$ cat src/rtl/nn_layer_sequencer.sv
// Sequences a multi-layer network over one shared layer engine: validates the
// per-layer neuron counts, then issues each layer and waits for its completion.
module nn_layer_sequencer #(
    parameter int NR_LAYERS  = 2,
    parameter int INPUTSIZE  = 4,
    parameter int OUTPUTSIZE = 10,
    parameter int MAXWEIGHTS = 4,
    parameter int MAXRESULTS = 10,
    parameter int TIMEOUT    = 1024,
    localparam int IDX_W     = (NR_LAYERS > 1) ? $clog2(NR_LAYERS) : 1
) (
    input  logic                    clk,
    input  logic                    rst_n,
    input  logic                    start,
    input  logic                    abort,
    input  logic [32*NR_LAYERS-1:0] neuron_count,
    input  logic                    layer_done,
    output logic                    layer_start,
    output logic [IDX_W-1:0]        layer_idx,
    output logic [31:0]             layer_in_count,
    output logic [31:0]             layer_out_count,
    output logic                    buf_sel,
    output logic                    busy,
    output logic                    done,
    output logic                    err,
    output logic [1:0]              err_code
);

    localparam int              CNT_W    = $clog2(TIMEOUT) + 1;
    localparam logic [CNT_W-1:0] TMO_LAST = CNT_W'(TIMEOUT - 1);
    localparam logic [IDX_W-1:0] LAST_IDX = IDX_W'(NR_LAYERS - 1);
    localparam logic [31:0]      IN_W     = 32'(INPUTSIZE);
    localparam logic [31:0]      OUT_W    = 32'(OUTPUTSIZE);
    localparam logic [31:0]      MAXW_W   = 32'(MAXWEIGHTS);
    localparam logic [31:0]      MAXR_W   = 32'(MAXRESULTS);

    typedef enum logic [2:0] {
        S_IDLE,
        S_CHECK,
        S_ISSUE,
        S_WAIT,
        S_ADVANCE,
        S_FINISH,
        S_FAULT
    } state_t;

    state_t             state_q;
    logic [31:0]        snap_q [NR_LAYERS];
    logic [CNT_W-1:0]   cnt_q;
    logic [CNT_W-1:0]   cnt_d;
    logic [IDX_W-1:0]   layer_idx_q;
    logic [IDX_W-1:0]   idx_d;
    logic               layer_start_q;
    logic [31:0]        in_count_q;
    logic [31:0]        out_count_q;
    logic               buf_sel_q;
    logic               busy_q;
    logic               done_q;
    logic               err_q;
    logic [1:0]         err_code_q;
    logic [NR_LAYERS-1:0] range_bad;
    logic               last_bad;

    // Layer k consumes layer k-1's outputs, so its input count is the previous neuron count.
    for (genvar gi = 0; gi < NR_LAYERS; gi++) begin : g_chk
        logic [31:0] out_cnt;
        logic [31:0] in_cnt;
        assign out_cnt = neuron_count[32*gi +: 32];
        if (gi == 0) begin : g_first
            assign in_cnt = IN_W;
        end else begin : g_rest
            assign in_cnt = neuron_count[32*(gi-1) +: 32];
        end
        assign range_bad[gi] = (out_cnt == 32'd0) || (out_cnt > MAXR_W) || (in_cnt > MAXW_W);
    end

    assign last_bad = (neuron_count[32*(NR_LAYERS-1) +: 32] != OUT_W);
    assign cnt_d    = cnt_q + CNT_W'(1);
    assign idx_d    = layer_idx_q + IDX_W'(1);

    always_ff @(posedge clk) begin
        if (!rst_n) begin
            state_q       <= S_IDLE;
            for (int k = 0; k < NR_LAYERS; k++) snap_q[k] <= '0;
            cnt_q         <= '0;
            layer_idx_q   <= '0;
            layer_start_q <= 1'b0;
            in_count_q    <= '0;
            out_count_q   <= '0;
            buf_sel_q     <= 1'b0;
            busy_q        <= 1'b0;
            done_q        <= 1'b0;
            err_q         <= 1'b0;
            err_code_q    <= 2'd0;
        end else begin
            layer_start_q <= 1'b0;
            done_q        <= 1'b0;
            err_q         <= 1'b0;
            if (abort && state_q != S_IDLE) begin
                state_q     <= S_IDLE;
                busy_q      <= 1'b0;
                layer_idx_q <= '0;
                buf_sel_q   <= 1'b0;
                in_count_q  <= '0;
                out_count_q <= '0;
            end else begin
                case (state_q)
                    S_IDLE: begin
                        if (start) begin
                            state_q    <= S_CHECK;
                            busy_q     <= 1'b1;
                            err_code_q <= 2'd0;
                        end
                    end
                    S_CHECK: begin
                        for (int k = 0; k < NR_LAYERS; k++) snap_q[k] <= neuron_count[32*k +: 32];
                        if (|range_bad) begin
                            state_q    <= S_FAULT;
                            err_q      <= 1'b1;
                            err_code_q <= 2'd1;
                        end else if (last_bad) begin
                            state_q    <= S_FAULT;
                            err_q      <= 1'b1;
                            err_code_q <= 2'd2;
                        end else begin
                            // Counts come from the port here; the snapshot lands on this same edge.
                            state_q       <= S_ISSUE;
                            layer_start_q <= 1'b1;
                            layer_idx_q   <= '0;
                            buf_sel_q     <= 1'b0;
                            in_count_q    <= IN_W;
                            out_count_q   <= neuron_count[31:0];
                        end
                    end
                    S_ISSUE: begin
                        cnt_q   <= '0;
                        state_q <= S_WAIT;
                    end
                    S_WAIT: begin
                        if (layer_done) begin
                            state_q <= S_ADVANCE;
                        end else if (cnt_d >= TMO_LAST) begin
                            state_q    <= S_FAULT;
                            err_q      <= 1'b1;
                            err_code_q <= 2'd3;
                            cnt_q      <= TMO_LAST;
                        end else begin
                            cnt_q <= cnt_d;
                        end
                    end
                    S_ADVANCE: begin
                        if (layer_idx_q == LAST_IDX) begin
                            state_q <= S_FINISH;
                            done_q  <= 1'b1;
                        end else begin
                            state_q       <= S_ISSUE;
                            layer_start_q <= 1'b1;
                            layer_idx_q   <= idx_d;
                            buf_sel_q     <= ~buf_sel_q;
                            in_count_q    <= out_count_q;
                            out_count_q   <= snap_q[idx_d];
                        end
                    end
                    S_FINISH, S_FAULT: begin
                        state_q     <= S_IDLE;
                        busy_q      <= 1'b0;
                        layer_idx_q <= '0;
                        buf_sel_q   <= 1'b0;
                        in_count_q  <= '0;
                        out_count_q <= '0;
                    end
                    default: begin
                        state_q <= S_IDLE;
                        busy_q  <= 1'b0;
                    end
                endcase
            end
        end
    end

    assign layer_start     = layer_start_q;
    assign layer_idx       = layer_idx_q;
    assign layer_in_count  = in_count_q;
    assign layer_out_count = out_count_q;
    assign buf_sel         = buf_sel_q;
    assign busy            = busy_q;
    assign done            = done_q;
    assign err             = err_q;
    assign err_code        = err_code_q;

endmodule
$ cat config.mk
export PLATFORM = ihp-sg13g2
export DESIGN_NAME = nn_layer_sequencer
export DESIGN_NICKNAME = d
export VERILOG_FILES = /design/src/rtl/nn_layer_sequencer.sv
export SDC_FILE = /design/constraint.sdc
export NUM_CORES = 1
export LEC_CHECK = 0
export ABC_AREA = 0
export BUFFER_PORTS_ARGS = -buffer_cell sg13g2_buf_2
export CELL_PAD_IN_SITES_DETAIL_PLACEMENT = 0
export CELL_PAD_IN_SITES_GLOBAL_PLACEMENT = 1
export CORE_MARGIN = 22
export CORE_UTILIZATION = 37
export DETAILED_ROUTE_END_ITERATION = 10
export PLACE_DENSITY_LB_ADDON = 0.1
export SYNTH_ARGS = -nofsm -noshare
export SYNTH_HDL_FRONTEND = slang
export SYNTH_SLANG_ARGS = --single-unit
$ cat constraint.sdc
create_clock -name clk -period 1.4 [get_ports clk]
set_input_delay 0.07 -clock clk [delete_from_list [all_inputs] [get_ports clk]]
set_output_delay 0.07 -clock clk [all_outputs]
set_load 0.02 [all_outputs]
==> results of run 1 <==
worst max-delay path by stage:
| stage | end | cells past startpoint | from |
|---|---|---|---|
| after detailed placement | layer_in_count[11] | 10 | neuron_count[44] |
| final | layer_in_count[21] | 12 | neuron_count[34] |
| after floorplan | layer_out_count[31] | 10 | neuron_count[19] |
| after global routing | layer_in_count[21] | 11 | neuron_count[1] |
| after CTS | layer_in_count[11] | 11 | neuron_count[34] |
| after global placement | layer_in_count[11] | 11 | neuron_count[63] |
cells by family after synthesis:
logic type | Yosys count | synth area share
AND/OR/NAND/NOR | 204 | 0.1839
AO/OA/AOI/OAI | 152 | 0.1422
flip-flops | 117 | 0.5674
other | 1 | 0.0007184
buffers and inverters | 146 | 0.1058
sequential cells by signal (all words and copies together) (netlist names):
signal,cells
layer_start,1
err_code,2
busy,1
layer_in_count,32
err,1
cnt_q,10
buf_sel,1
state_q,3
snap_q,32
done,1
layer_idx,1
layer_out_count,32
stage by stage:
step | setup slack, ns | cell area, µm²
after detailed placement | -0.2295 | 12640
after CTS | 0.007144 | 14790
after floorplan | 0.06243 | 10940
after global routing | 0.004631 | 14830
final | 0.05504 | 14830
after global placement | -0.1699 | 12640
where the power goes:
| part | internal [µW] | switching (µW) |
|---|---|---|
| clock | 3400 | 1310 |
| combinational | 447 | 521 |
| sequential | 4830 | 84.9 |
| total | 8680 | 1920 |
worst min-delay path, delay by kind of cell:
| family | cells | cell delay, ns |
|---|---|---|
| AO/OA/AOI/OAI | 2 | 0.13 |
| buffers and inverters | 1 | 0.08 |
| AND/OR/NAND/NOR | 1 | 0.08 |
layout make-up:
type	instances	area (µm²)	share of cell area
clock buffer	49	1504	0.1014
clock inverter	11	59.88	0.004037
inverter	104	567.9	0.03829
multi-input combinational	356	3317	0.2236
sequential	117	5732	0.3864
tie	117	849.1	0.05725
timing repair buffer	267	2803	0.1890
per-layer routing:
metal | global-route usage | routed length, µm
Metal2 | 0.1701 | 12310
Metal3 | 0.1191 | 10480
Metal4 | 0.0005031 | 308
Metal5 | 0 | 0
placed cells by master (no fill, tap or decap), drive strengths merged, types with 3 or more instances in the layout:
cell and instances:
a21o 4, and4 3, nor3 5, nor2 22, a22oi 12, o21ai 122, or2 3, tiehi 117
nand3 42, inv 115, and3 3, buf 280, nand2b 11, dfrbpq 117, dlygate4sd3 36, nand2 75
nand4 9, and2 6, a221oi 4, a21oi 10, nor4 19
timing repair:
item,CTS,global route
gates resized for setup,0,5
endpoints found under the hold margin,36,0
hold buffers,36,0
endpoints found under the setup margin,0,60
setup buffers,0,1
==> key figures, run 1 <==
Placed design
  – Gpl congestion: 0.5696
  – # port buffers: 140
  – Cell count after placement: 924
  – Post-DP HPWL: 17.99 mm

Yosys
  – Count leader, synth: o21ai_1
  – Register area share after synthesis: 0.5674
  – Post-synth top area share: 0.5674
  – Unique masters post-synth: 31
  – Largest cells by area after synthesis: dfrbpq_1, o21ai_1, inv_1
  – Mapped cell area: 10,100 µm²
  – Flop and latch count out of synthesis: 117
  – Post-Synthesis Cells: 620
  – Synth warn: 1
  – Post-synth top cells: o21ai_1, dfrbpq_1, inv_1
  – Cell taking the most area after synthesis: dfrbpq_1
  – Synthesized area per cell: 16.29 µm²
  – Synth Flop Type: dfrbpq_1

Worst setup path
  – CP peak stage delay: 0.36 ns
  – Critical path fanouts, max: 8
  – CP arrival: 1.58 ns
  – Worst path slowest cell: dlygate4sd3_1
  – Delay-heaviest family, CP: buffers and inverters
  – Crit end category: flop
  – WS Path Type: primary input to flop
  – R2R setup slack: 0.11 ns
  – CP required: 1.64 ns
  – CP bufs+invs: 6
  – Critical-path cell list: dlygate4sd3_1, buf_2, a21o_1, a22oi_1, nand4_1, buf_2, or4_1, nand3_1, buf_4, buf_8, buf_8, o21ai_1
  – Worst R2R Path Depth: 9
  – Startpoint types: primary input
  – Worst R2R End: layer_in_count[21]
  – FF-to-FF Start: state_q[1]

Global route
  – Initial antenna violation count: 0
  – Largest net degree at the start of global routing: 17
  – Gr ovfl total: 0
  – GRT Overall Usage: 0.07106
  – Global-route wire length before repair: 35.99 mm
  – Vias in the first global route: 5,498

Flow run
  – Max Cap Viol: 0

Finish
  – Layout Nets: 1,081
  – Layout Cells excl Fill: 1,021
  – Fill count: 1,511
  – Area Growth Syn to Fin: 46.82%
  – Final core occ: 0.5527
  – Share of layout cells above drive strength 1: 0.2282
  – Ant. Diodes: 0

Floorplanning
  – Tap Cells: 0
  – Die W: 209.2 µm
  – CORE AREA: 26,840 µm²
  – Core Rows: 43
  – # IOs: 141
  – Die area: 43,780 µm²
  – Die H: 209.2 µm
  – Initial Util: 0.3764

Worst hold path
  – HP Class: primary input to flop
  – Worst hold path cell count: 4
  – Hold_sp: neuron_count[0]
  – Hold endpoint: layer_out_count[0]

Timing
  – Final setup violation count: 0
  – Slew Limit Fails: 0
  – Max-fanout violation count: 1
  – Tcrit/Tclk final: 0.9607
  – Min Hold Slack: 0.03416 ns
  – Min cycle time layout: 1.345 ns
  – Slew HR: 0.9033
  – Hold Fails Final Rpt: 0
  – Final clock skew: 0.006271 ns
  – Worst Tran Pin Value: 0.2424 ns
  – Setup TNS Final: 0 ns
  – RSZ-0062 raised after global routing: false
  – Max Freq: 743.5 MHz

Clock tree
  – CTS tree: done
  – Worst-skew pair later-pin latency: 0.36 ns
  – CTS Buffer Depth: 3
  – Htree depth: 5
  – Reg clk slew, reported paths: 0.02 ns
  – Clock sinks: 117
  – Cts bufs inserted: 49
  – Root Buffer: buf_8

Detailed routing
  – Via count: 5,148
  – First-pass DRT Iterations: 4
  – 1st-iter DRT viols: 191
  – Post-route DRC violation count: 0
  – Antenna-violating nets left: 0
  – Vias/cell: 5.042
  – Final WL: 23.10 mm
  – Drt wl/cell: 22.62 µm

Pwr
  – VDD IR max: 0.01311 V
  – Pleak: 0.8511 µW
  – Final Power: 10,600 µW
  – PD cells: 714.3 nW/µm²

Status
  – Outcome: finished, violations left
  – Failing checks: fanout limit
No activity file was read; power rests on OpenSTA's default activity.
==> run 2: changes to the inputs <==
--- a/config.mk
+++ b/config.mk
@@ -6,7 +6,7 @@
 export NUM_CORES = 1
 export LEC_CHECK = 0
 export ABC_AREA = 0
-export BUFFER_PORTS_ARGS = -buffer_cell sg13g2_buf_2
+export BUFFER_PORTS_ARGS = -buffer_cell sg13g2_buf_4
 export CELL_PAD_IN_SITES_DETAIL_PLACEMENT = 0
 export CELL_PAD_IN_SITES_GLOBAL_PLACEMENT = 1
 export CORE_MARGIN = 22
==> run 2 against run 1 <==
Against the previous run: the run still ends with fanout limit unresolved; clock power rose by 1%; utilization up 3.1 points; wire length grew 3.7%; highest routed layer is now Metal5.
==> key figures, run 2 (synthesis results as in run 1) <==
Clock tree
  – Cts bufs inserted: 49
  – Htree depth: 5
  – Clock sinks: 117
  – Worst-skew pair later-pin latency: 0.36 ns
  – Root Buffer: buf_8
  – CTS Buffer Depth: 3
  – CTS tree: done
  – Reg clk slew, reported paths: 0.02 ns

Floorplanning
  – CORE AREA: 26,840 µm²
  – # IOs: 141
  – Die area: 43,780 µm²
  – Core Rows: 43
  – Die W: 209.2 µm
  – Die H: 209.2 µm
  – Initial Util: 0.3764
  – Tap Cells: 0

Timing
  – Slew HR: 0.9052
  – Final clock skew: 0.005075 ns
  – Setup TNS Final: 0 ns
  – Max Freq: 745.1 MHz
  – Tcrit/Tclk final: 0.9586
  – Final setup violation count: 0
  – Min cycle time layout: 1.342 ns
  – Slew Limit Fails: 0
  – Worst Tran Pin Value: 0.2376 ns
  – Hold Fails Final Rpt: 0
  – Max-fanout violation count: 1

Worst setup path
  – WS Path Type: primary input to flop
  – Crit end category: flop
  – Worst R2R End: layer_in_count[21]
  – R2R setup slack: 0.11 ns
  – Startpoint types: primary input
  – Delay-heaviest family, CP: buffers and inverters
  – Critical path fanouts, max: 5
  – CP peak stage delay: 0.37 ns
  – CP bufs+invs: 5
  – FF-to-FF Start: state_q[0]
  – CP arrival: 1.59 ns
  – Worst R2R Path Depth: 9
  – CP required: 1.65 ns
  – Critical-path cell list: dlygate4sd3_1, buf_4, a21o_1, a22oi_1, nand4_1, or4_1, nand3_1, buf_4, buf_2, buf_2, o21ai_1
  – Worst path slowest cell: dlygate4sd3_1

Detailed routing
  – First-pass DRT Iterations: 4
  – Antenna-violating nets left: 0
  – Final WL: 23.95 mm
  – 1st-iter DRT viols: 213
  – Drt wl/cell: 23.46 µm
  – Vias/cell: 5.099
  – Post-route DRC violation count: 0
  – Via count: 5,206

Global route
  – GRT Overall Usage: 0.07407
  – Gr ovfl total: 0
  – Initial antenna violation count: 0
  – Global-route wire length before repair: 37.09 mm
  – Largest net degree at the start of global routing: 17
  – Vias in the first global route: 5,552

Finish
  – Share of layout cells above drive strength 1: 0.2302
  – Commonest cells after routing, fill and taps aside: buf_4, o21ai_1, tiehi
  – Area Growth Syn to Fin: 55.15%
  – Ant. Diodes: 0
  – Fill count: 1,443
  – Layout Nets: 1,081
  – Fin area: 15,670 µm²
  – Multi-input gate area: 3320 µm²
  – Sequential cell area: 5734 µm²
  – Commonest non-fill, non-tap cell in the layout: buf_4

Pwr
  – Sw Pwr: 1986 µW
  – Reg power frac: 0.457
  – Clock power share: 0.443
  – Pleak: 0.8229 µW
  – VDD IR max: 0.02405 V
  – Int Pwr: 8778 µW
  – PD cells: 686.8 nW/µm²
  – Logic gate share of total power: 0.100
  – Net Sw Frac: 0.1845

Worst hold path
  – Hold_sp: neuron_count[43]
  – Hold endpoint: snap_q[1][11]
  – Worst hold path cell count: 3
  – HP Class: primary input to flop

Placed design
  – Gpl congestion: 0.5681
  – Placed Instance Area: 13,420 µm²
  – Post-DP HPWL: 18.45 mm
  – # port buffers: 140

Flow run
  – Max Cap Viol: 0

Status
  – Failing checks: fanout limit
  – Outcome: finished, violations left
-- run 2: cell types whose count changed in the layout (fill, tap and decap cells not counted), moves of 2 or more --
cell / delta
buf_4: +140
dlygate4sd2_1: +2
buf_2: -141
buf_1: -2
buf_16: +2
-- run 2: routing by layer --
| metal | routed length, µm | global-route usage | vias to the layer above |
|---|---|---|---|
| Metal1 | - | - | 2834 |
| Metal2 | 13030 | 0.1844 | 2311 |
| Metal3 | 10660 | 0.1181 | 59 |
| Metal4 | 249 | 0.001207 | 2 |
| Metal5 | 14 | 0 | - |
-- run 2: worst max path at each step --
stage,start,endpoint,slack [ns],cells past startpoint
after floorplan,neuron_count[19],layer_out_count[31],0.06,10
after global placement,neuron_count[44],layer_in_count[13],-0.17,10
after global routing,neuron_count[0],layer_out_count[11],-0.008,11
final,neuron_count[33],layer_out_count[11],0.06,11
after detailed placement,neuron_count[44],layer_in_count[12],-0.20,10
after CTS,neuron_count[43],layer_in_count[19],0.01,10
-- run 2: through the flow --
step                      power [µW]    util  std cells  worst slack [ns]  hold WS, ns
after floorplan                 5504       -        736           0.06243       0.1803
after global placement          5909  0.5000        924           -0.1659       0.2540
after detailed placement        5919  0.5000        924           -0.2004       0.2566
after CTS                      10780  0.5814       1022           0.01158      0.05769
after global routing           11140  0.5840       1021         -0.008052      0.04989
final                          10760  0.5840       1021           0.05797      0.05842
-- run 2: cell type report --
| class | instances | share of cell area |
|---|---|---|
| inverters | 104 | 0.03635 |
| tie cells | 117 | 0.05417 |
| clock inverters | 11 | 0.003820 |
| flip-flops and latches | 117 | 0.3658 |
| multi-input cells | 356 | 0.2118 |
| repair buffers | 267 | 0.2321 |
| clock buffers | 49 | 0.09596 |
-- run 2: timing repair --
| item | 4_1_cts | 5_1_grt |
|---|---|---|
| hold endpoints to repair | 43 | 0 |
| hold buffers | 38 | 0 |
| resized for setup | 0 | 12 |
| endpoints found under the setup margin | 0 | 69 |
| setup buffers | 0 | 1 |
-- run 2: power by group through the flow --
stage	sequential [µW]	clock [µW]	combinational, µW
2_1_floorplan	4930	0	571
3_3_place_gp	4950	0	960
3_5_place_dp	4950	0	967
4_1_cts	4920	4830	1030
5_1_grt	4940	5020	1180
6_report	4920	4770	1080
-- run 2: worst reg2reg max path, stage by stage (launching register included) --
cell,delay (ns)
dfrbpq_1,0.23
nor3_2,0.12
nand2b_1,0.12
nand2_2,0.12
nor2_1,0.12
buf_8,0.12
buf_8,0.09
buf_2,0.12
nand2_1,0.07
o21ai_1,0.04
==> run 3: changes to the inputs <==
--- a/config.mk
+++ b/config.mk
@@ -13,6 +13,7 @@
 export CORE_UTILIZATION = 37
 export DETAILED_ROUTE_END_ITERATION = 10
 export PLACE_DENSITY_LB_ADDON = 0.1
+export RECOVER_POWER = 50
 export SYNTH_ARGS = -nofsm -noshare
 export SYNTH_HDL_FRONTEND = slang
 export SYNTH_SLANG_ARGS = --single-unit
==> run 3 against run 2 <==
Against the previous run: the flow still finishes with violations (fanout limit); sequential power about the same; wire length about the same; sequential share of layout area increased by 1.3 points; fmax increased by 0.12%; setup slack improved by 0.0016 ns; sequential cell count unchanged; register-to-register slack about the same; non-clock buffer count unchanged; critical path depth unchanged; critical path type unchanged; largest cell class unchanged.
==> key figures, run 3 (synthesis results as in run 1) <==
Placed design
  – Placed Instance Area: 13,420 µm²
  – Cell count after placement: 924
  – # port buffers: 140
  – Gpl congestion: 0.5681
  – Post-DP HPWL: 18.45 mm

Worst setup path
  – Delay-heaviest family, CP: buffers and inverters
  – CP arrival: 1.59 ns
  – Critical path fanouts, max: 5
  – Critical-path cell list: dlygate4sd3_1, buf_4, a21o_1, a22oi_1, nand4_1, or4_1, nand3_1, buf_4, buf_2, buf_2, o21ai_1
  – WS Path Type: primary input to flop
  – CP bufs+invs: 5
  – Startpoint types: primary input
  – Crit end category: flop
  – Worst path slowest cell: dlygate4sd3_1
  – CP required: 1.65 ns
  – CP peak stage delay: 0.37 ns

Clock tree
  – Clock sinks: 117
  – Reg clk slew, reported paths: 0.02 ns
  – CTS Buffer Depth: 3
  – Worst-skew pair later-pin latency: 0.37 ns
  – Htree depth: 5
  – Root Buffer: buf_8
  – CTS tree: done
  – Cts bufs inserted: 49

Finish
  – Commonest cells after routing, fill and taps aside: buf_1, o21ai_1, tiehi
  – Fin area: 15,150 µm²
  – Share of layout cells above drive strength 1: 0.1587
  – Ant. Diodes: 0
  – Layout Nets: 1,081
  – Area Growth Syn to Fin: 49.96%
  – Layout Cells excl Fill: 1,021
  – Commonest non-fill, non-tap cell in the layout: buf_1

Floorplanning
  – Die H: 209.2 µm
  – # IOs: 141
  – Tap Cells: 0
  – Initial Util: 0.3764
  – Core Rows: 43
  – Die W: 209.2 µm
  – CORE AREA: 26,840 µm²
  – Die area: 43,780 µm²

Timing
  – Min cycle time layout: 1.340 ns
  – Hold Fails Final Rpt: 0
  – Min Hold Slack: 0.05868 ns
  – Slew Limit Fails: 0
  – Final clock skew: 0.005368 ns
  – Final setup violation count: 0
  – Tcrit/Tclk final: 0.9574
  – Setup TNS Final: 0 ns
  – Worst Tran Pin Value: 0.2362 ns
  – Slew HR: 0.9058
  – Max-fanout violation count: 1
  – Max Freq: 746.1 MHz

Detailed routing
  – 1st-iter DRT viols: 211
  – Drt wl/cell: 23.46 µm
  – Final WL: 23.96 mm
  – Post-route DRC violation count: 0
  – Via count: 5,225
  – Antenna-violating nets left: 0
  – Vias/cell: 5.118
  – First-pass DRT Iterations: 4

Global route
  – Initial antenna violation count: 0
  – Gr ovfl total: 0
  – Largest net degree at the start of global routing: 17
  – Vias in the first global route: 5,552
  – Global-route wire length before repair: 37.09 mm
  – GRT Overall Usage: 0.07407

Pwr
  – Pleak: 0.8363 µW
  – PD cells: 708.8 nW/µm²
  – Final Power: 10,740 µW
  – VDD IR max: 0.02121 V

Status
  – Outcome: finished, violations left
  – Failing checks: fanout limit

Flow run
  – Max Cap Viol: 0

Worst hold path
  – HP Class: primary input to flop
-- run 3: worst paths after layout --
check | start | endpoint | slack (ns) | depth (start not counted)
hold reg to reg | snap_q[1][25] | layer_out_count[25] | 0.28 | 2
hold / removal | neuron_count[43] | snap_q[1][11] | 0.06 | 3
setup / recovery | neuron_count[33] | layer_out_count[11] | 0.06 | 11
setup reg to reg | state_q[0] | layer_in_count[21] | 0.11 | 9
-- run 3: report_power, final --
| group | internal (µW) | switching, µW |
|---|---|---|
| sequential | 4830 | 87.8 |
| combinational | 519 | 533 |
| clock | 3400 | 1370 |
| total | 8750 | 1990 |
-- run 3: stage by stage --
step | setup WS [ns] | utilization
2_1_floorplan | 0.06243 | -
3_3_place_gp | -0.1659 | 0.5000
3_5_place_dp | -0.2004 | 0.5000
4_1_cts | 0.01158 | 0.5814
5_1_grt | -0.008013 | 0.5645
6_report | 0.05961 | 0.5645
-- run 3: repair_timing --
item,CTS,global route
hold buffers,38,0
endpoints found under the setup margin,0,69
setup buffers,0,1
hold endpoints to repair,43,0
resized for setup,0,12
-- run 3: layout make-up --
cell class                      count  area, µm²
Multi-Input combinational cell    356       3320
Fill cell                        1491      11690
Tie cell                          117      849.1
Timing Repair Buffer              267       3114
Clock inverter                     11      59.88
Sequential cell                   117       5734
Inverter                          104      569.7
Clock buffer                       49       1504
-- run 3: per-layer routing --
layer,track usage,wire length (µm),up-vias
Metal1,-,-,2833
Metal2,0.1844,12950,2324
Metal3,0.1181,10670,68
Metal4,0.001207,334,0
Metal5,0,0,-
-- run 3: worst min-delay path, stage by stage --
cell	delay [ns]
dlygate4sd2_1	0.22
inv_1	0.04
o21ai_1	0.05
